$ cat config.mk
export PLATFORM = asap7
export DESIGN_NAME = seven_seg_scanner_flat
export DESIGN_NICKNAME = d
export VERILOG_FILES = /design/src/rtl/seven_seg_scanner_if.sv /design/src/rtl/seven_seg_scanner.sv /design/src/flat_wrapper.sv
export SDC_FILE = /design/constraint.sdc
export NUM_CORES = 1
export LEC_CHECK = 0
export BUFFER_PORTS_ARGS = -buffer_cell BUFx2_ASAP7_75t_R
export CELL_PAD_IN_SITES_DETAIL_PLACEMENT = 1
export CELL_PAD_IN_SITES_GLOBAL_PLACEMENT = 2
export CORE_ASPECT_RATIO = 2
export CORE_UTILIZATION = 35
export CORNER = BC
export DETAILED_ROUTE_END_ITERATION = 16
export PLACE_DENSITY = 0.83
export SETUP_SLACK_MARGIN = 10.0
export SLEW_MARGIN = 10
export SYNTH_ARGS = -nofsm -noshare
export SYNTH_HDL_FRONTEND = slang
export SYNTH_SLANG_ARGS = --single-unit
$ cat constraint.sdc
# times in ps, capacitances in fF
create_clock -name clk -period 590 [get_ports clk]
set_input_delay 118 -clock clk [delete_from_list [all_inputs] [get_ports clk]]
set_output_delay 118 -clock clk [all_outputs]
set_load 1 [all_outputs]
$ cat src/rtl/seven_seg_scanner_if.sv
// Display-side bundle for seven_seg_scanner: BCD/dp capture inputs and the
// multiplexed segment/anode outputs.
interface seven_seg_scanner_if #(
    parameter int NUM_DIGITS = 4
);
    logic [4*NUM_DIGITS-1:0] digits_in;
    logic [NUM_DIGITS-1:0]   dp_in;
    logic                    load;
    logic [6:0]              seg;
    logic                    dp;
    logic [NUM_DIGITS-1:0]   an;
    logic                    frame_done;

    modport master (
        output digits_in, dp_in, load,
        input  seg, dp, an, frame_done
    );

    modport slave (
        input  digits_in, dp_in, load,
        output seg, dp, an, frame_done
    );
endinterface

$ cat src/rtl/seven_seg_scanner.sv
// Time-multiplexed common-anode 7-segment scanner with frame-aligned capture.
// Optional leading-zero suppression is compiled in with LEADING_ZERO_BLANK_EN.
//
//   state    | meaning
//   ST_BLANK | slot start, all anodes off for BLANK_CYCLES (anti-ghosting)
//   ST_SHOW  | anode of digit idx on, segments from the active word
module seven_seg_scanner #(
    parameter int NUM_DIGITS   = 4,
    parameter int REFRESH_DIV  = 50000,
    parameter int BLANK_CYCLES = 500
) (
    input  logic               clk,
    input  logic               rst_n,
    seven_seg_scanner_if.slave bus
);
    localparam int CW = (REFRESH_DIV > 1) ? $clog2(REFRESH_DIV) : 1;
    localparam int IW = $clog2(NUM_DIGITS);
    localparam int DW = 4 * NUM_DIGITS;

    typedef enum logic {ST_BLANK, ST_SHOW} state_t;

    state_t                state;
    logic [CW-1:0]         cnt;
    logic [IW-1:0]         idx;
    logic [DW-1:0]         active;
    logic [DW-1:0]         pending;
    logic [NUM_DIGITS-1:0] active_dp;
    logic [NUM_DIGITS-1:0] pending_dp;
    logic [NUM_DIGITS-1:0] blank_mask;
    logic                  pending_valid;

    logic                  cnt_last;
    logic                  idx_last;
    logic                  boundary;
    logic [CW-1:0]         cnt_nxt;
    logic [IW-1:0]         idx_nxt;
    logic [DW-1:0]         active_nxt;
    logic [NUM_DIGITS-1:0] active_dp_nxt;
    logic [NUM_DIGITS-1:0] blank_nxt;
    int                    show_sel;
    logic [3:0]            show_bcd;
    logic [6:0]            show_seg;
    logic                  show_dp;

    function automatic logic [6:0] seg_lut(input logic [3:0] v);
        case (v)
            4'd0:    seg_lut = 7'h40;
            4'd1:    seg_lut = 7'h79;
            4'd2:    seg_lut = 7'h24;
            4'd3:    seg_lut = 7'h30;
            4'd4:    seg_lut = 7'h19;
            4'd5:    seg_lut = 7'h12;
            4'd6:    seg_lut = 7'h02;
            4'd7:    seg_lut = 7'h78;
            4'd8:    seg_lut = 7'h00;
            4'd9:    seg_lut = 7'h10;
            default: seg_lut = 7'h7F;
        endcase
    endfunction

`ifdef LEADING_ZERO_BLANK_EN
    // Blank zeros from the top digit down; digit 0 and any digit with a lit dp end the run.
    function automatic logic [NUM_DIGITS-1:0] lz_mask(input logic [DW-1:0] bcd,
                                                      input logic [NUM_DIGITS-1:0] dpv);
        logic sup;
        lz_mask = '0;
        sup     = 1'b1;
        for (int i = NUM_DIGITS - 1; i >= 1; i--) begin
            if (sup && bcd[4*i +: 4] == 4'd0 && !dpv[i]) lz_mask[i] = 1'b1;
            else                                       sup        = 1'b0;
        end
    endfunction
`endif

    always_comb begin
        cnt_last = (cnt == CW'(REFRESH_DIV - 1));
        idx_last = (idx == IW'(NUM_DIGITS - 1));
        boundary = cnt_last && idx_last;
        cnt_nxt  = cnt_last ? '0 : cnt + CW'(1);
        idx_nxt  = idx;
        if (cnt_last) idx_nxt = idx_last ? '0 : idx + IW'(1);

        active_nxt    = active;
        active_dp_nxt = active_dp;
        if (boundary) begin
            if (bus.load) begin
                active_nxt    = bus.digits_in;
                active_dp_nxt = bus.dp_in;
            end else if (pending_valid) begin
                active_nxt    = pending;
                active_dp_nxt = pending_dp;
            end
        end

`ifdef LEADING_ZERO_BLANK_EN
        blank_nxt = boundary ? lz_mask(active_nxt, active_dp_nxt) : blank_mask;
`else
        blank_nxt = '0;
`endif

        show_sel = int'(idx_nxt);
        show_bcd = active_nxt[4*show_sel +: 4];
        show_seg = blank_nxt[show_sel] ? 7'h7F : seg_lut(show_bcd);
        show_dp  = ~active_dp_nxt[show_sel];
    end

    always_ff @(posedge clk or negedge rst_n) begin
        if (!rst_n) begin
            state          <= ST_BLANK;
            cnt            <= '0;
            idx            <= '0;
            active         <= '1;
            active_dp      <= '0;
            pending        <= '1;
            pending_dp     <= '0;
            pending_valid  <= 1'b0;
            blank_mask     <= '0;
            bus.an         <= '1;
            bus.seg        <= 7'h7F;
            bus.dp         <= 1'b1;
            bus.frame_done <= 1'b0;
        end else begin
            cnt            <= cnt_nxt;
            idx            <= idx_nxt;
            active         <= active_nxt;
            active_dp      <= active_dp_nxt;
            blank_mask     <= blank_nxt;
            bus.frame_done <= boundary;

            if (bus.load && !boundary) begin
                pending       <= bus.digits_in;
                pending_dp    <= bus.dp_in;
                pending_valid <= 1'b1;
            end else if (boundary) begin
                pending_valid <= 1'b0;
            end

            // Outputs follow the next counter value so they switch on the same edge as the FSM.
            if (cnt_nxt == CW'(BLANK_CYCLES)) begin
                state   <= ST_SHOW;
                bus.an  <= ~(NUM_DIGITS'(1) << idx_nxt);
                bus.seg <= show_seg;
                bus.dp  <= show_dp;
            end else if (cnt_last) begin
                state   <= ST_BLANK;
                bus.an  <= '1;
                bus.seg <= 7'h7F;
                bus.dp  <= 1'b1;
            end
        end
    end
endmodule

$ cat src/flat_wrapper.sv
// flat-port wrapper written by rule: the top's interface ports become plain ports
module seven_seg_scanner_flat 
#(
    parameter int NUM_DIGITS   = 4,
    parameter int REFRESH_DIV  = 50000,
    parameter int BLANK_CYCLES = 500
)
  (clk, rst_n, bus_digits_in, bus_dp_in, bus_load, bus_seg, bus_dp, bus_an, bus_frame_done);
  seven_seg_scanner_if #(.NUM_DIGITS(NUM_DIGITS)) bus_i ();
  input  logic clk;
  input  logic rst_n;
  input wire logic [$bits(bus_i.digits_in)-1:0] bus_digits_in;
  input wire logic [$bits(bus_i.dp_in)-1:0] bus_dp_in;
  input wire logic [$bits(bus_i.load)-1:0] bus_load;
  output wire logic [$bits(bus_i.seg)-1:0] bus_seg;
  output wire logic [$bits(bus_i.dp)-1:0] bus_dp;
  output wire logic [$bits(bus_i.an)-1:0] bus_an;
  output wire logic [$bits(bus_i.frame_done)-1:0] bus_frame_done;
  assign bus_i.digits_in = bus_digits_in;
  assign bus_i.dp_in = bus_dp_in;
  assign bus_i.load = bus_load;
  assign bus_seg = bus_i.seg;
  assign bus_dp = bus_i.dp;
  assign bus_an = bus_i.an;
  assign bus_frame_done = bus_i.frame_done;
  seven_seg_scanner #(.NUM_DIGITS(NUM_DIGITS), .REFRESH_DIV(REFRESH_DIV), .BLANK_CYCLES(BLANK_CYCLES)) u_core (.clk(clk), .rst_n(rst_n), .bus(bus_i));
endmodule
$ cat asap7_excerpts/config.mk
# Some lines of asap7/config.mk
# A value set with ?= is a default, which the design's own settings replace.
export DONT_USE_CELLS          = *x1p*_ASAP7* *xp*_ASAP7*
export DONT_USE_CELLS          += SDF* ICG*
export IO_PLACER_H             ?= M4
export IO_PLACER_V             ?= M5
export MIN_ROUTING_LAYER       ?= M2
export MIN_CLK_ROUTING_LAYER   ?= M4
export MAX_ROUTING_LAYER       ?= M7
$ cat asap7_excerpts/tech.lef
# Some lines of asap7/lef/asap7_tech_1x_201209.lef
LAYER M1
  TYPE ROUTING ;
  DIRECTION VERTICAL ;
  PITCH 0.036 ;
  WIDTH 0.018 ;
END M1
LAYER M2
  TYPE ROUTING ;
  DIRECTION HORIZONTAL ;
  WIDTH 0.018 ;
  PITCH 0.045 0.036 ;
END M2
LAYER M3
  TYPE ROUTING ;
  DIRECTION VERTICAL ;
  PITCH 0.036 ;
  WIDTH 0.018 ;
END M3
LAYER M4
  TYPE ROUTING ;
  DIRECTION HORIZONTAL ;
  PITCH 0.048 ;
  WIDTH 0.024 ;
END M4
LAYER M5
  TYPE ROUTING ;
  DIRECTION VERTICAL ;
  PITCH 0.048 ;
  WIDTH 0.024 ;
END M5
LAYER M6
  TYPE ROUTING ;
  DIRECTION HORIZONTAL ;
  PITCH 0.064 ;
  WIDTH 0.032 ;
END M6
LAYER M7
  TYPE ROUTING ;
  DIRECTION VERTICAL ;
  PITCH 0.064 ;
  WIDTH 0.032 ;
  TYPE ROUTING ;
  DIRECTION VERTICAL ;
END M7
# Some lines of asap7/lef/asap7sc7p5t_28_R_1x_220121a.lef
SITE asap7sc7p5t
  CLASS CORE ;
  SIZE 0.054 BY 0.270 ;
END asap7sc7p5t
$ cat asap7_excerpts/setRC.tcl
# Some lines of asap7/setRC.tcl
# Resistance in kohm and capacitance in fF, per um of wire. Final timing uses extracted values instead.
set_layer_rc -layer M2 -resistance 4.62311E-02 -capacitance 1.84542E-01
set_layer_rc -layer M3 -resistance 3.63251E-02 -capacitance 1.53955E-01
set_layer_rc -layer M4 -resistance 2.03083E-02 -capacitance 1.89434E-01
set_layer_rc -layer M5 -resistance 1.93005E-02 -capacitance 1.71593E-01
set_layer_rc -layer M6 -resistance 1.18619E-02 -capacitance 1.76146E-01
set_layer_rc -layer M7 -resistance 1.25311E-02 -capacitance 1.47030E-01
set_wire_rc -signal -resistance 3.23151E-02 -capacitance 1.73323E-01
set_wire_rc -clock -resistance 5.13971E-02 -capacitance 1.44549E-01
$ cat asap7_excerpts/cells.lib
/* Parts of the Liberty data used for synthesis and timing (excerpt, values as in the source).
   Cells: for some kinds of gate, the type with the most instances after synthesis (run 1). Some
   cells of the worst setup path after layout (run 1) are included. Delay tables are given for some
   arcs of that path, cut to the rows and columns near its slews and loads. Where several tables fit
   an arc's edges, the slowest sets its delay; tables that set no delay on this path are left out.
   All files have the units and conditions of the first. Everything else is left out. */
/* asap7/lib/NLDM/asap7sc7p5t_AO_RVT_FF_nldm_211120.lib.gz */
library (asap7sc7p5t_AO_RVT_FF_nldm_211120) {
  delay_model : table_lookup;
  capacitive_load_unit (1,ff);
  leakage_power_unit : "1pW";
  time_unit : "1ps";
  voltage_unit : "1V";
  input_threshold_pct_fall : 50;
  input_threshold_pct_rise : 50;
  nom_temperature : 0;
  nom_voltage : 0.77;
  output_threshold_pct_fall : 50;
  output_threshold_pct_rise : 50;
  slew_lower_threshold_pct_fall : 10;
  slew_lower_threshold_pct_rise : 10;
  slew_upper_threshold_pct_fall : 90;
  slew_upper_threshold_pct_rise : 90;
  operating_conditions (PVT_0P77V_0C) {
    process : 1;
    temperature : 0;
    voltage : 0.77;
  }
  lu_table_template (delay_template_7x7_x1) {
    variable_1 : input_net_transition;
    variable_2 : total_output_net_capacitance;
  }
  cell (AO21x1_ASAP7_75t_R) {
    area : 0.08748;
    leakage_power () {
      value : 82.0151;
    }
    pin (Y) {
      direction : output;
      function : "(A1 * A2) + (B)";
    }
    pin (A1) {
      direction : input;
      capacitance : 0.620008;
    }
    pin (A2) {
      direction : input;
      capacitance : 0.634173;
    }
    pin (B) {
      direction : input;
      capacitance : 0.634463;
    }
  }
  cell (AOI221x1_ASAP7_75t_R) {
    area : 0.20412;
    pin (Y) {
      direction : output;
      function : "(!A1 * !B1 * !C) + (!A1 * !B2 * !C) + (!A2 * !B1 * !C) + (!A2 * !B2 * !C)";
      timing () {
        related_pin : "B1";
        timing_sense : negative_unate;
        timing_type : combinational;
        when : "(A1 * !A2 * B2 * !C)";
        cell_fall (delay_template_7x7_x1) {
          index_1 ("5, 10");
          index_2 ("1.44, 2.88");
          values ( \
            "13.2801, 19.1363", \
            "14.72, 20.6556" \
          );
        }
      }
    }
    pin (A1) {
      direction : input;
      capacitance : 0.975663;
    }
    pin (A2) {
      direction : input;
      capacitance : 0.929709;
    }
    pin (B1) {
      direction : input;
      capacitance : 0.978058;
    }
    pin (B2) {
      direction : input;
      capacitance : 0.937198;
    }
    pin (C) {
      direction : input;
      capacitance : 0.953341;
    }
  }
}
/* asap7/lib/NLDM/asap7sc7p5t_INVBUF_RVT_FF_nldm_220122.lib.gz */
library (asap7sc7p5t_INVBUF_RVT_FF_nldm_211120) {
  lu_table_template (delay_template_7x7_x1) {
    variable_1 : input_net_transition;
    variable_2 : total_output_net_capacitance;
  }
  cell (BUFx2_ASAP7_75t_R) {
    area : 0.0729;
    pin (Y) {
      direction : output;
      function : "A";
      timing () {
        related_pin : "A";
        timing_sense : positive_unate;
        timing_type : combinational;
        cell_rise (delay_template_7x7_x1) {
          index_1 ("5, 10");
          index_2 ("5.76, 11.52, 23.04, 46.08");
          values ( \
            "19.2469, 27.0069, 42.2618, 72.6543", \
            "20.7855, 28.5441, 43.7948, 74.1835" \
          );
        }
      }
    }
    pin (A) {
      direction : input;
      capacitance : 0.577042;
    }
  }
  cell (INVx1_ASAP7_75t_R) {
    area : 0.04374;
    leakage_power () {
      value : 32.6162;
    }
    pin (Y) {
      direction : output;
      function : "!A";
      timing () {
        related_pin : "A";
        timing_sense : negative_unate;
        timing_type : combinational;
        cell_fall (delay_template_7x7_x1) {
          index_1 ("40, 80, 160");
          index_2 ("5.76, 11.52");
          values ( \
            "27.2499, 40.9069", \
            "35.6269, 53.035", \
            "45.8437, 69.4384" \
          );
        }
      }
    }
    pin (A) {
      direction : input;
      capacitance : 0.683716;
    }
  }
}
/* asap7/lib/NLDM/asap7sc7p5t_OA_RVT_FF_nldm_211120.lib.gz */
library (asap7sc7p5t_OA_RVT_FF_nldm_211120) {
  lu_table_template (delay_template_7x7_x1) {
    variable_1 : input_net_transition;
    variable_2 : total_output_net_capacitance;
  }
  cell (OA21x2_ASAP7_75t_R) {
    area : 0.10206;
    pin (Y) {
      direction : output;
      function : "(A1 * B) + (A2 * B)";
      timing () {
        related_pin : "A1";
        timing_sense : positive_unate;
        timing_type : combinational;
        cell_rise (delay_template_7x7_x1) {
          index_1 ("20, 40, 80");
          index_2 ("1.44, 2.88");
          values ( \
            "20.0816, 22.6091", \
            "24.225, 26.8158", \
            "29.7245, 32.3504" \
          );
        }
      }
    }
    pin (A1) {
      direction : input;
      capacitance : 0.618357;
    }
    pin (A2) {
      direction : input;
      capacitance : 0.64849;
    }
    pin (B) {
      direction : input;
      capacitance : 0.636321;
    }
  }
}
/* asap7/lib/NLDM/asap7sc7p5t_SIMPLE_RVT_FF_nldm_211120.lib.gz */
library (asap7sc7p5t_SIMPLE_RVT_FF_nldm_250407) {
  cell (NAND2x1_ASAP7_75t_R) {
    area : 0.08748;
    cell_leakage_power : 73.0228;
    leakage_power () {
      value : 73.0228;
    }
    pin (Y) {
      direction : output;
      function : "(!A) + (!B)";
    }
    pin (A) {
      direction : input;
      capacitance : 1.07898;
    }
    pin (B) {
      direction : input;
      capacitance : 1.08055;
    }
  }
  cell (OR3x1_ASAP7_75t_R) {
    area : 0.08748;
    cell_leakage_power : 72.8067;
    leakage_power () {
      value : 72.8067;
    }
    pin (Y) {
      direction : output;
      function : "(A) + (B) + (C)";
    }
    pin (A) {
      direction : input;
      capacitance : 0.653695;
    }
    pin (B) {
      direction : input;
      capacitance : 0.613187;
    }
    pin (C) {
      direction : input;
      capacitance : 0.646268;
    }
  }
}
/* asap7/lib/NLDM/asap7sc7p5t_SEQ_RVT_FF_nldm_220123.lib */
library (asap7sc7p5t_SEQ_RVT_FF_nldm_220123) {
  cell (DFFASRHQNx1_ASAP7_75t_R) {
    area : 0.37908;
    leakage_power () {
      value : 190.671;
    }
    pin (QN) {
      direction : output;
      function : "IQN";
    }
    pin (CLK) {
      direction : input;
      capacitance : 0.503152;
    }
    pin (D) {
      direction : input;
      capacitance : 0.623429;
    }
    pin (RESETN) {
      direction : input;
      capacitance : 0.802909;
    }
    pin (SETN) {
      direction : input;
      capacitance : 1.16446;
    }
    ff (IQN,IQNN) {
      clear : "!SETN";
      clocked_on : "CLK";
      next_state : "!D";
      preset : "!RESETN";
    }
  }
}
Cells and area after synthesis (run 1), for the excerpt's cell types
{"cell_type": "DFFASRHQNx1", "n": 72, "total_area_um2": 27.294}
{"cell_type": "INVx1", "n": 55, "total_area_um2": 2.406}
{"cell_type": "AO21x1", "n": 40, "total_area_um2": 3.499}
{"cell_type": "NAND2x1", "n": 25, "total_area_um2": 2.187}
{"cell_type": "OR3x1", "n": 23, "total_area_um2": 2.012}
{"cell_type": "BUFx2", "n": 17, "total_area_um2": 1.239}
{"cell_type": "OA21x2", "n": 9, "total_area_um2": 0.919}
{"cell_type": "AOI221x1", "n": 1, "total_area_um2": 0.204}
{"cell_type": "other types (31)", "n": 177, "total_area_um2": 20.922}
{"cell_type": "all cells", "n": 419, "total_area_um2": 60.682}

Slew, load and delay along the final worst setup path (run 1)
Loads are pin plus wire capacitance. Wire resistance can move a delay away from a plain table lookup.
{"block": "layout_path_start", "path_type": "input to register", "port_arrival_ps": 118.0}
{"cell_type": "BUFx2", "arc": "A -> Y", "edge_in_out": "rise -> rise", "input_wire_delay_ps": 0.1, "in_slew_ps": 0.2, "output_load_fF": 22.96, "arc_delay_ps": 35.8}
{"cell_type": "INVx1", "arc": "A -> Y", "edge_in_out": "rise -> fall", "input_wire_delay_ps": 9.7, "in_slew_ps": 82.9, "output_load_fF": 10.68, "arc_delay_ps": 50.2}
{"cell_type": "OA211x2", "arc": "B -> Y", "edge_in_out": "fall -> fall", "input_wire_delay_ps": 1.3, "in_slew_ps": 73.1, "output_load_fF": 0.59, "arc_delay_ps": 44.9}
{"cell_type": "OR5x1", "arc": "D -> Y", "edge_in_out": "fall -> fall", "input_wire_delay_ps": 0.0, "in_slew_ps": 12.2, "output_load_fF": 1.44, "arc_delay_ps": 35.4}
{"cell_type": "OAI21x1", "arc": "B -> Y", "edge_in_out": "fall -> rise", "input_wire_delay_ps": 0.1, "in_slew_ps": 16.5, "output_load_fF": 1.33, "arc_delay_ps": 8.3}
{"cell_type": "OA211x2", "arc": "A1 -> Y", "edge_in_out": "rise -> rise", "input_wire_delay_ps": 0.1, "in_slew_ps": 21.0, "output_load_fF": 0.71, "arc_delay_ps": 22.3}
{"cell_type": "AO21x1", "arc": "B -> Y", "edge_in_out": "rise -> rise", "input_wire_delay_ps": 0.1, "in_slew_ps": 8.0, "output_load_fF": 8.44, "arc_delay_ps": 31.6}
{"cell_type": "OA21x2", "arc": "A1 -> Y", "edge_in_out": "rise -> rise", "input_wire_delay_ps": 0.6, "in_slew_ps": 55.0, "output_load_fF": 1.18, "arc_delay_ps": 25.8}
{"cell_type": "AOI221x1", "arc": "B1 -> Y", "edge_in_out": "rise -> fall", "input_wire_delay_ps": 0.1, "in_slew_ps": 9.0, "output_load_fF": 1.52, "arc_delay_ps": 14.7}
{"cell_type": "AOI21x1", "arc": "B -> Y", "edge_in_out": "fall -> rise", "input_wire_delay_ps": 0.2, "in_slew_ps": 38.4, "output_load_fF": 0.65, "arc_delay_ps": 14.1}
{"block": "layout_path_end", "t_arrival_ps": 413.3, "required_time_ps": 622.6, "slack_ps": 209.3}

==> results of run 1 <==
## cell families (layout without fill, tap and decap cells)
| kind of cell | Yosys count | in the layout |
|---|---|---|
| other | 1 | 72 |
| buffers and inverters | 79 | 109 |
| XOR/XNOR | 12 | 12 |
| AND/OR/NAND/NOR | 142 | 142 |
| flip-flops | 72 | 72 |
| AO/OA/AOI/OAI | 113 | 113 |
## final timing paths
check                                       start                  end  slack [ps]  cells past startpoint
worst min register to register  u_core.active[14]    u_core.active[14]          38                      1
max in group asynchronous                   rst_n    u_core.bus.seg[1]         382                      2
worst max register to register      u_core.cnt[0]    u_core.bus.seg[1]         213                     10
worst min-delay path            u_core.active[14]    u_core.active[14]          38                      1
worst max-delay path                     bus_load    u_core.bus.seg[1]         209                     10
min in group asynchronous                   rst_n  u_core.active_dp[3]         107                      1
## registers in the layout, summed over array words and instances, names as in the netlist, 2 cells and up
register	flops
u_core.pending	16
u_core.active	16
u_core.active_dp	4
u_core.bus.seg	7
u_core.idx	2
u_core.cnt	16
u_core.bus.an	4
u_core.pending_dp	4
## through the flow
| stage | cells | hold slack, ps | instance area [µm²] | total power, mW |
|---|---|---|---|---|
| global placement | 640 | 37.3 | 68.6 | 0.193 |
| finish | 656 | 38.1 | 70.2 | 0.317 |
| detailed placement | 640 | 37.9 | 68.6 | 0.194 |
| floorplan | 490 | 36.2 | 63.8 | 0.181 |
| global route | 656 | 38.7 | 70.2 | 0.327 |
| CTS | 656 | 38.0 | 70.2 | 0.319 |
## placed cells by master, fill, tap and decap left out, types with 2 or more instances in the layout
cell type / netlist / layout
DFFASRHQNx1: 72 / 72
TIEHIx1: 1 / 72
INVx1: 55 / 55
AO21x1: 40 / 40
BUFx2: 17 / 35
NAND2x1: 25 / 25
OR3x1: 23 / 23
NOR2x1: 22 / 22
AOI21x1: 15 / 15
AND2x2: 14 / 14
OAI21x1: 13 / 13
OR5x1: 11 / 11
OR2x2: 11 / 11
AND3x1: 10 / 10
OA21x2: 9 / 9
BUFx4: 0 / 9
AND4x1: 8 / 8
XNOR2x2: 7 / 7
AO22x1: 7 / 7
OA211x2: 6 / 6
OR4x1: 5 / 5
XOR2x2: 5 / 5
AO221x1: 5 / 5
NOR3x1: 5 / 5
AOI22x1: 5 / 5
OA31x2: 4 / 4
INVx3: 1 / 4
AND5x1: 3 / 3
NAND2x2: 3 / 3
OAI22x1: 2 / 2
OA221x2: 2 / 2
AO211x2: 2 / 2
INVx5: 0 / 2
BUFx3: 3 / 2
## metal layers
| metal | vias up | track usage | share of wire |
|---|---|---|---|
| M1 | 1567 | - | - |
| M2 | 2431 | 0.132 | 0.32 |
| M3 | 153 | 0.169 | 0.59 |
| M4 | 36 | 0.0166 | 0.049 |
| M5 | 0 | 0.0285 | 0.039 |
| M6 | 0 | 0 | 0 |
| M7 | - | 0 | 0 |
## area by class of cell
cell class              count  area, µm²  area share
clock buffers              10       1.15      0.0164
tie cells                  72       3.15      0.0448
well taps                 136       3.97      0.0565
clock inverters             6      0.510     0.00727
inverters                  56       2.48      0.0353
repair buffers             37       2.73      0.0388
multi-input cells         267       29.0       0.412
flip-flops and latches     72       27.3       0.389
## worst max-delay path, cell delays in order
cell and delay (ps):
BUFx2 36, INVx1 50, OA211x2 45, OR5x1 35, OAI21x1 8, OA211x2 22
AO21x1 32, OA21x2 26, AOI221x1 15, AOI21x1 14
## power breakdown
part / switching (mW) / leakage (nW) / internal [mW] / total (mW)
Combinational: 0.0237 / 23.6 / 0.0182 / 0.0420
Clock: 0.0732 / 1.29 / 0.0542 / 0.127
Sequential: 0.00630 / 8.19 / 0.142 / 0.148
Total: 0.103 / 33.1 / 0.214 / 0.317
==> flow_metrics.env, run 1 <==
export IMPL_clock_path_buffers=2
export IMPL_yosysWarnings=1
export IMPL_post_route_util=0.414
export IMPL_wl_m2_um=424
export IMPL_drive_above_1_share=0.233
export IMPL_fin_tns_setup_ps=0
export IMPL_track_usage=0.0721
export IMPL_crit_path_end_kind="flip-flop"
export IMPL_via_per_inst=6.38
export IMPL_grt_ovfl_total=0
export IMPL_synth_commonest_cells="72 x DFFASRHQNx1, 55 x INVx1, 40 x AO21x1"
export IMPL_numCtsBuffers=9
export IMPL_cts_sinks=72
export IMPL_dieArea_um2=233
export IMPL_post_dp_hpwl_um=1000
export IMPL_period_needed_ps=381
export IMPL_synthXorXnorAreaFrac=0.0317
export IMPL_first_pass_iters=4
export IMPL_hold_path_class="flip-flop to flip-flop"
export IMPL_yosysTopAreaCell="DFFASRHQNx1"
export IMPL_core_area_um2=170
export IMPL_gp_congestion=0.551
export IMPL_synth_async_reset_ratio=1.00
export IMPL_grt_start_max_net_pins=53
export IMPL_vias=4187
export IMPL_die_w_um=11.3
export IMPL_rows=68
export IMPL_start_util=0.358
export IMPL_synth_top_flop_cell="DFFASRHQNx1"
export IMPL_clock_latency_ps=49
export IMPL_status="finished, final reports clean"
export IMPL_dpl_worst_slack_ps=164
export IMPL_yosys_top_cells_area="DFFASRHQNx1 45%, AO21x1 5.8%, INVx1 4.0%, NAND2x1 3.6%, OR3x1 3.3%"
export IMPL_finalMaxSlewViolations=0
export IMPL_synthToLayoutAreaGrowth_pct=15.7
export IMPL_grt_pass1_wl_um=2120
export IMPL_cts_hold_buf=0
export IMPL_drv_cap=0
export IMPL_synth_cells=419
export IMPL_path_class="primary input to flip-flop"
export IMPL_netlist_area_um2=60.7
export IMPL_fmax_mhz=2630
export IMPL_fin_crit_sh=0.645
export IMPL_synth_comb_area_leader="simple AND/OR/NAND/NOR gates"
export IMPL_cts_root_buffer="BUFx4"
export IMPL_fin_skew_ps=3.87
export IMPL_finalNetCount=538
export IMPL_hold_viol=0
export IMPL_fillers=1063
export IMPL_syn_avg_cell_area_um2=0.145
export IMPL_route_m3_wl_um=772
export IMPL_rsz0062_at_grt="false"
export IMPL_synth_fa_ha_area_frac=0
export IMPL_critPathRequiredTime_ps=623
export IMPL_wl_m4_um=64
export IMPL_die_h_um=20.6
export IMPL_crit_fanout=22
export IMPL_cts_tree="built"
export IMPL_slew_headroom=0.239
export IMPL_antenna_cells=0
export IMPL_synth_top_area_frac=0.450
export IMPL_ant_nets=0
export IMPL_io_buffers=35
export IMPL_cellPowerDensity_mw_per_mm2=4520
export IMPL_cp_arrival_ps=413
export IMPL_cts_setup_buffers=0
export IMPL_leakagePower_nw=33.1
export IMPL_tightest_slew_ps=243
export IMPL_synthDistinctLibCells=39
export IMPL_clk_pin_slew_ps=19
export IMPL_synth_simple_gate_area_share=0.225
export IMPL_drtIter0Drc=123
export IMPL_yosysMostFrequentCell="DFFASRHQNx1"
export IMPL_grt_pass1_vias=4217
export IMPL_vdd_drop_max_mv=1.24
export IMPL_cts_resized=0
export IMPL_final_setup_viol_count=0
export IMPL_io_pins=36
export IMPL_cp_start_kind="primary input"
export IMPL_drc=0
export IMPL_wirelength_um=1310
export IMPL_synth_compound_area_frac=0.220
export IMPL_yosysSeqAreaShare=0.450
export IMPL_wl_per_cell_um=2.00
export IMPL_setup_slack_ps=209
export IMPL_htreeDepth=3
export IMPL_ys_ff_latch=72
(Power assumes the default switching activity.)
==> inputs of run 2 (changes only) <==
==> constraint.sdc (replaced) <==
# times in ps, capacitances in fF
create_clock -name clk -period 385 [get_ports clk]
set_input_delay 77 -clock clk [delete_from_list [all_inputs] [get_ports clk]]
set_output_delay 77 -clock clk [all_outputs]
set_load 1 [all_outputs]
==> flow_metrics.env, run 2 (synthesized netlist as in run 1, its figures left out) <==
export IMPL_grt_pass1_wl_um=2160
export IMPL_core_area_um2=170
export IMPL_path_class="flip-flop to flip-flop"
export IMPL_clk_pin_slew_ps=18
export IMPL_drive_above_1_share=0.244
export IMPL_final_setup_viol_count=0
export IMPL_crit_path_end_kind="flip-flop"
export IMPL_cts_resized=0
export IMPL_gp_congestion=0.574
export IMPL_cts_root_buffer="BUFx4"
export IMPL_start_util=0.358
export IMPL_wl_per_cell_um=2.04
export IMPL_crit_fanout=14
export IMPL_m2_usage=0.129
export IMPL_m3_usage=0.186
export IMPL_critPathRequiredTime_ps=418
export IMPL_clock_latency_ps=48
export IMPL_via_per_inst=6.36
export IMPL_clock_path_buffers=2
export IMPL_finalPower_mw=0.477
export IMPL_reg_top3="u_core.active: 16 flops, u_core.cnt: 16 flops, u_core.pending: 16 flops"
export IMPL_critPathBufInv=1
export IMPL_crit_family="simple AND/OR/NAND/NOR gates"
export IMPL_drv_cap=0
export IMPL_tightest_slew_ps=128
export IMPL_drtIter0Drc=55
export IMPL_vias=4222
export IMPL_fin_skew_ps=3.24
export IMPL_critPathMaxStageDelay_ps=62
export IMPL_grt_busiest_layer="M3"
export IMPL_track_usage=0.0743
export IMPL_numCtsBuffers=9
export IMPL_first_pass_iters=3
export IMPL_cts_tree="built"
export IMPL_io_pins=36
export IMPL_htreeDepth=3
export IMPL_cts_setup_buffers=0
export IMPL_fmax_mhz=2750
export IMPL_reg2reg_depth=10
export IMPL_status="finished, final reports clean"
export IMPL_holdPathStages=1
export IMPL_drc=0
export IMPL_cellPowerDensity_mw_per_mm2=6720
export IMPL_cp_start_kind="flip-flop"
export IMPL_cts_hold_buf=0
export IMPL_cp_arrival_ps=396
export IMPL_fin_tns_setup_ps=0
export IMPL_hold_viol=0
export IMPL_cts_sinks=72
export IMPL_io_buffers=35
export IMPL_finish_instance_area_um2=70.9
export IMPL_synthToLayoutAreaGrowth_pct=16.9
export IMPL_finalMaxSlewViolations=0
export IMPL_post_dp_hpwl_um=1040
export IMPL_grt_ovfl_total=0
export IMPL_crit_chain="OR4x1 -> OR5x2 -> OA31x2 -> OR2x2 -> INVx3 -> AND2x2 -> AO221x1 -> AOI21x1 -> OA211x2 -> AOI22x1"
export IMPL_period_needed_ps=364
export IMPL_fillers=1101
export IMPL_ant_nets=0
export IMPL_path_depth=10
export IMPL_leakagePower_nw=34.1
export IMPL_hold_path_class="flip-flop to flip-flop"
export IMPL_vdd_drop_max_mv=1.94
export IMPL_fin_crit_sh=0.944
export IMPL_rows=68
export IMPL_slew_headroom=0.599
export IMPL_slowest_stage="OR5x2"
export IMPL_rsz0062_at_grt="false"
export IMPL_final_cell_mix="72 x DFFASRHQNx1, 72 x TIEHIx1, 55 x INVx1"
export IMPL_finalNetCount=547
export IMPL_postPlaceCellArea_um2=69.4
export IMPL_grt_start_max_net_pins=73
export IMPL_die_h_um=20.6
export IMPL_dieArea_um2=233
export IMPL_antenna_cells=0
export IMPL_die_w_um=11.3
export IMPL_grt_pass1_vias=4304
export IMPL_wirelength_um=1360
export IMPL_m4_usage=0.0146
## run 2: cell count changes in the layout (fill, tap and decap cells not counted)
| cell | delta |
|---|---|
| BUFx3 | +8 |
| INVx5 | -2 |
| BUFx6f | +1 |
| INVx3 | +1 |
## run 2: power by group
| part | total (mW) | switching (mW) | internal [mW] |
|---|---|---|---|
| logic | 0.0647 | 0.0364 | 0.0283 |
| registers | 0.227 | 0.00958 | 0.217 |
| clock network | 0.186 | 0.105 | 0.0802 |
## run 2: final cells by class
| type | instances | area, µm² | share of cell area |
|---|---|---|---|
| clock buffer | 10 | 1.15 | 0.0162 |
| clock inverter | 5 | 0.379 | 0.00534 |
| inverter | 56 | 2.48 | 0.0349 |
| multi-input combinational | 267 | 29.0 | 0.408 |
| sequential | 72 | 27.3 | 0.385 |
| tap | 136 | 3.97 | 0.0559 |
| tie | 72 | 3.15 | 0.0444 |
| timing repair buffer | 46 | 3.57 | 0.0503 |
## run 2: worst paths after layout
check | endpoint | from | slack, ps
max | u_core.bus.seg[6] | u_core.cnt[0] | 21
min | u_core.active[14] | u_core.active[14] | 38
max reg2reg | u_core.bus.seg[6] | u_core.cnt[0] | 21
min reg2reg | u_core.active[14] | u_core.active[14] | 38
max in group asynchronous | u_core.active[1] | rst_n | 269
min in group asynchronous | u_core.pending_dp[3] | rst_n | 49
## run 2: layer usage
layer  vias to the layer above  routed length (µm)
M1                        1584                   -
M2                        2457                 422
M3                         150                 843
M4                          31                  57
M5                           0                  34
M6                           0                   0
M7                           -                   0
## run 2: stage by stage
step	hold slack (ps)	std cells	setup WS, ps	utilization
2_1_floorplan	36.2	490	63.8	-
3_3_place_gp	37.6	649	37.1	0.409
3_5_place_dp	38.2	649	29.3	0.409
4_1_cts	38.3	664	26.4	0.418
5_1_grt	37.8	664	14.4	0.418
6_report	38.2	664	21.4	0.418
## run 2: worst reg2reg max path, stage delays in order, from the launching register on
cell         delay (ps)
DFFASRHQNx1          59
OR4x1                42
OR5x2                62
OA31x2               33
OR2x2                24
INVx3                 9
AND2x2               15
AO221x1              47
AOI21x1              16
OA211x2              29
AOI22x1              12
==> inputs of run 3 (changes only) <==
--- a/config.mk
+++ b/config.mk
@@ -5,6 +5,7 @@
 export SDC_FILE = /design/constraint.sdc
 export NUM_CORES = 1
 export LEC_CHECK = 0
+export ABC_AREA = 1
 export BUFFER_PORTS_ARGS = -buffer_cell BUFx2_ASAP7_75t_R
 export CELL_PAD_IN_SITES_DETAIL_PLACEMENT = 1
 export CELL_PAD_IN_SITES_GLOBAL_PLACEMENT = 2
@@ -12,7 +13,7 @@
 export CORE_UTILIZATION = 35
 export CORNER = BC
 export DETAILED_ROUTE_END_ITERATION = 16
-export PLACE_DENSITY = 0.83
+export PLACE_DENSITY = 0.84
 export SETUP_SLACK_MARGIN = 10.0
 export SLEW_MARGIN = 10
 export SYNTH_ARGS = -nofsm -noshare
==> constraint.sdc (replaced) <==
# times in ps, capacitances in fF
create_clock -name clk -period 370 [get_ports clk]
set_input_delay 74 -clock clk [delete_from_list [all_inputs] [get_ports clk]]
set_output_delay 74 -clock clk [all_outputs]
set_load 1 [all_outputs]
==> flow_metrics.env, run 3 <==
export IMPL_status="finished, final reports clean"
export IMPL_synth_top_flop_cell="DFFASRHQNx1"
export IMPL_vias=4471
export IMPL_finalPower_mw=0.522
export IMPL_yosys_top_cells_area="DFFASRHQNx1 39%, NOR2x1 11%, NAND2x1 8.6%, AOI21x1 6.1%, OAI21x1 4.9%"
export IMPL_die_h_um=21.9
export IMPL_cts_root_buffer="BUFx4"
export IMPL_yosysMostFrequentCell="NOR2x1"
export IMPL_gp_congestion=0.566
export IMPL_io_pins=36
export IMPL_rows=73
export IMPL_first_pass_iters=3
export IMPL_fin_crit_sh=0.925
export IMPL_yosysTopAreaCell="DFFASRHQNx1"
export IMPL_cp_start_kind="flip-flop"
export IMPL_cts_hold_buf=0
export IMPL_path_class="flip-flop to flip-flop"
export IMPL_rsz0062_at_grt="false"
export IMPL_synth_async_reset_ratio=1.00
export IMPL_synth_cells=512
export IMPL_finish_instance_area_um2=80.4
export IMPL_holdPathStages=2
export IMPL_tightest_slew_ps=122
export IMPL_fmax_mhz=2920
export IMPL_ant_nets=0
export IMPL_start_util=0.356
export IMPL_drive_above_1_share=0.200
export IMPL_grt_start_max_net_pins=39
export IMPL_final_setup_viol_count=0
export IMPL_hold_path_class="primary input to flip-flop"
export IMPL_worstSetupStartpoint="u_core.cnt[0]"
export IMPL_finalNetCount=643
export IMPL_htreeDepth=3
export IMPL_numCtsBuffers=9
export IMPL_drv_cap=0
export IMPL_io_buffers=35
export IMPL_critPathRequiredTime_ps=404
export IMPL_cellPowerDensity_mw_per_mm2=6490
export IMPL_postPlaceCellArea_um2=78.6
export IMPL_crit_fanout=13
export IMPL_whs_endpoint="u_core.pending_dp[2]"
export IMPL_finalMaxSlewViolations=0
export IMPL_hp_start="bus_dp_in[2]"
export IMPL_vdd_drop_max_mv=1.98
export IMPL_synthDistinctLibCells=30
export IMPL_cts_tree="built"
export IMPL_grt_pass1_vias=4670
export IMPL_crit_path_end_kind="flip-flop"
export IMPL_cts_sinks=72
export IMPL_clk_pin_slew_ps=18
export IMPL_ys_ff_latch=72
export IMPL_antenna_cells=0
export IMPL_wirelength_um=1430
export IMPL_slew_headroom=0.619
export IMPL_fillers=1245
export IMPL_r2r_end="u_core.bus.seg[2]"
export IMPL_synth_commonest_cells="90 x NOR2x1, 72 x DFFASRHQNx1, 70 x INVx1"
export IMPL_drc=0
export IMPL_post_route_util=0.413
export IMPL_period_needed_ps=342
export IMPL_worst_hold_slack_ps=38.0
export IMPL_leakagePower_nw=39.2
export IMPL_core_area_um2=195
export IMPL_reg2reg_depth=12
export IMPL_wl_per_cell_um=1.86
export IMPL_hold_viol=0
export IMPL_r2r_start="u_core.cnt[0]"
export IMPL_cts_resized=0
export IMPL_grt_pass1_wl_um=2310
export IMPL_die_w_um=12.0
export IMPL_yosysWarnings=1
export IMPL_drtIter0Drc=80
export IMPL_final_cell_mix="90 x NOR2x1, 72 x DFFASRHQNx1, 72 x TIEHIx1"
export IMPL_track_usage=0.0716
export IMPL_fin_skew_ps=3.64
export IMPL_syn_avg_cell_area_um2=0.136
export IMPL_grt_ovfl_total=0
export IMPL_yosysSeqAreaShare=0.393
export IMPL_cp_arrival_ps=377
export IMPL_dieArea_um2=262
export IMPL_reg_top3="u_core.active: 16 flops, u_core.cnt: 16 flops, u_core.pending: 16 flops"
export IMPL_r2r_slack_ps=28
export IMPL_netlist_area_um2=69.4
export IMPL_final_common_cell="NOR2x1"
export IMPL_cts_setup_buffers=0
export IMPL_post_dp_hpwl_um=1170
export IMPL_clock_path_buffers=2
export IMPL_fin_tns_setup_ps=0
export IMPL_synth_top_area_frac=0.393
export IMPL_synthToLayoutAreaGrowth_pct=15.8
export IMPL_clock_latency_ps=49
export IMPL_via_per_inst=5.80
run 3: worst max path at each step:
stage	endpoint	slack, ps	cells after the start
6_report	u_core.bus.seg[2]	28	12
5_1_grt	u_core.bus.seg[2]	15	12
4_1_cts	u_core.bus.seg[2]	30	12
3_5_place_dp	u_core.bus.seg[2]	33	12
3_3_place_gp	u_core.bus.seg[2]	36	12
2_1_floorplan	u_core.bus.seg[3]	80	15
run 3: critical path: stages, from the launching register on:
cell,delay (ps)
DFFASRHQNx1,54
NOR2x2,22
NAND2x2,27
NOR2x2,21
NAND2x2,35
XOR2x2,41
NOR2x1,22
NAND2x1,11
NAND2x1,14
NOR2x2,17
AOI21x1,22
NOR2x2,19
AOI22x1,14
run 3: through the flow:
step                cells  worst slack [ps]
floorplan             583              79.7
global placement      755              36.4
detailed placement    755              33.0
CTS                   771              30.3
global route          771              14.7
finish                771              27.8
run 3: where the power goes:
| part | leakage (nW) | switching, mW | internal (mW) |
|---|---|---|---|
| sequential | 8.41 | 0.00789 | 0.230 |
| clock | 1.33 | 0.105 | 0.104 |
| combinational | 29.4 | 0.0455 | 0.0302 |
| total | 39.2 | 0.158 | 0.363 |
run 3: cell families (layout without fill, tap and decap cells):
logic type | Yosys count | count (layout) | share of synthesized area
AO/OA/AOI/OAI | 122 | 122 | 0.204
XOR/XNOR | 7 | 7 | 0.0162
buffers and inverters | 91 | 133 | 0.0687
flip-flops | 72 | 72 | 0.393
other | 1 | 72 | 0.000630
AND/OR/NAND/NOR | 219 | 219 | 0.317
run 3: area by class of cell:
type	instances	area, µm²	share of cell area
Multi-Input combinational cell	348	37.3	0.464
Tap cell	146	4.26	0.0530
Clock buffer	14	1.59	0.0198
Tie cell	72	3.15	0.0392
Inverter	73	3.27	0.0406
Clock inverter	2	0.146	0.00181
Timing Repair Buffer	44	3.40	0.0423
Sequential cell	72	27.3	0.340
run 3: routing by layer:
| layer | part of all wire | GRT usage | wire length (µm) | vias up |
|---|---|---|---|---|
| M1 | - | - | - | 1769 |
| M2 | 0.29 | 0.118 | 422 | 2534 |
| M3 | 0.61 | 0.172 | 878 | 122 |
| M4 | 0.044 | 0.0200 | 63 | 46 |
| M5 | 0.046 | 0.0322 | 66 | 0 |
| M6 | 0 | 0 | 0 | 0 |
| M7 | 0 | 0 | 0 | - |
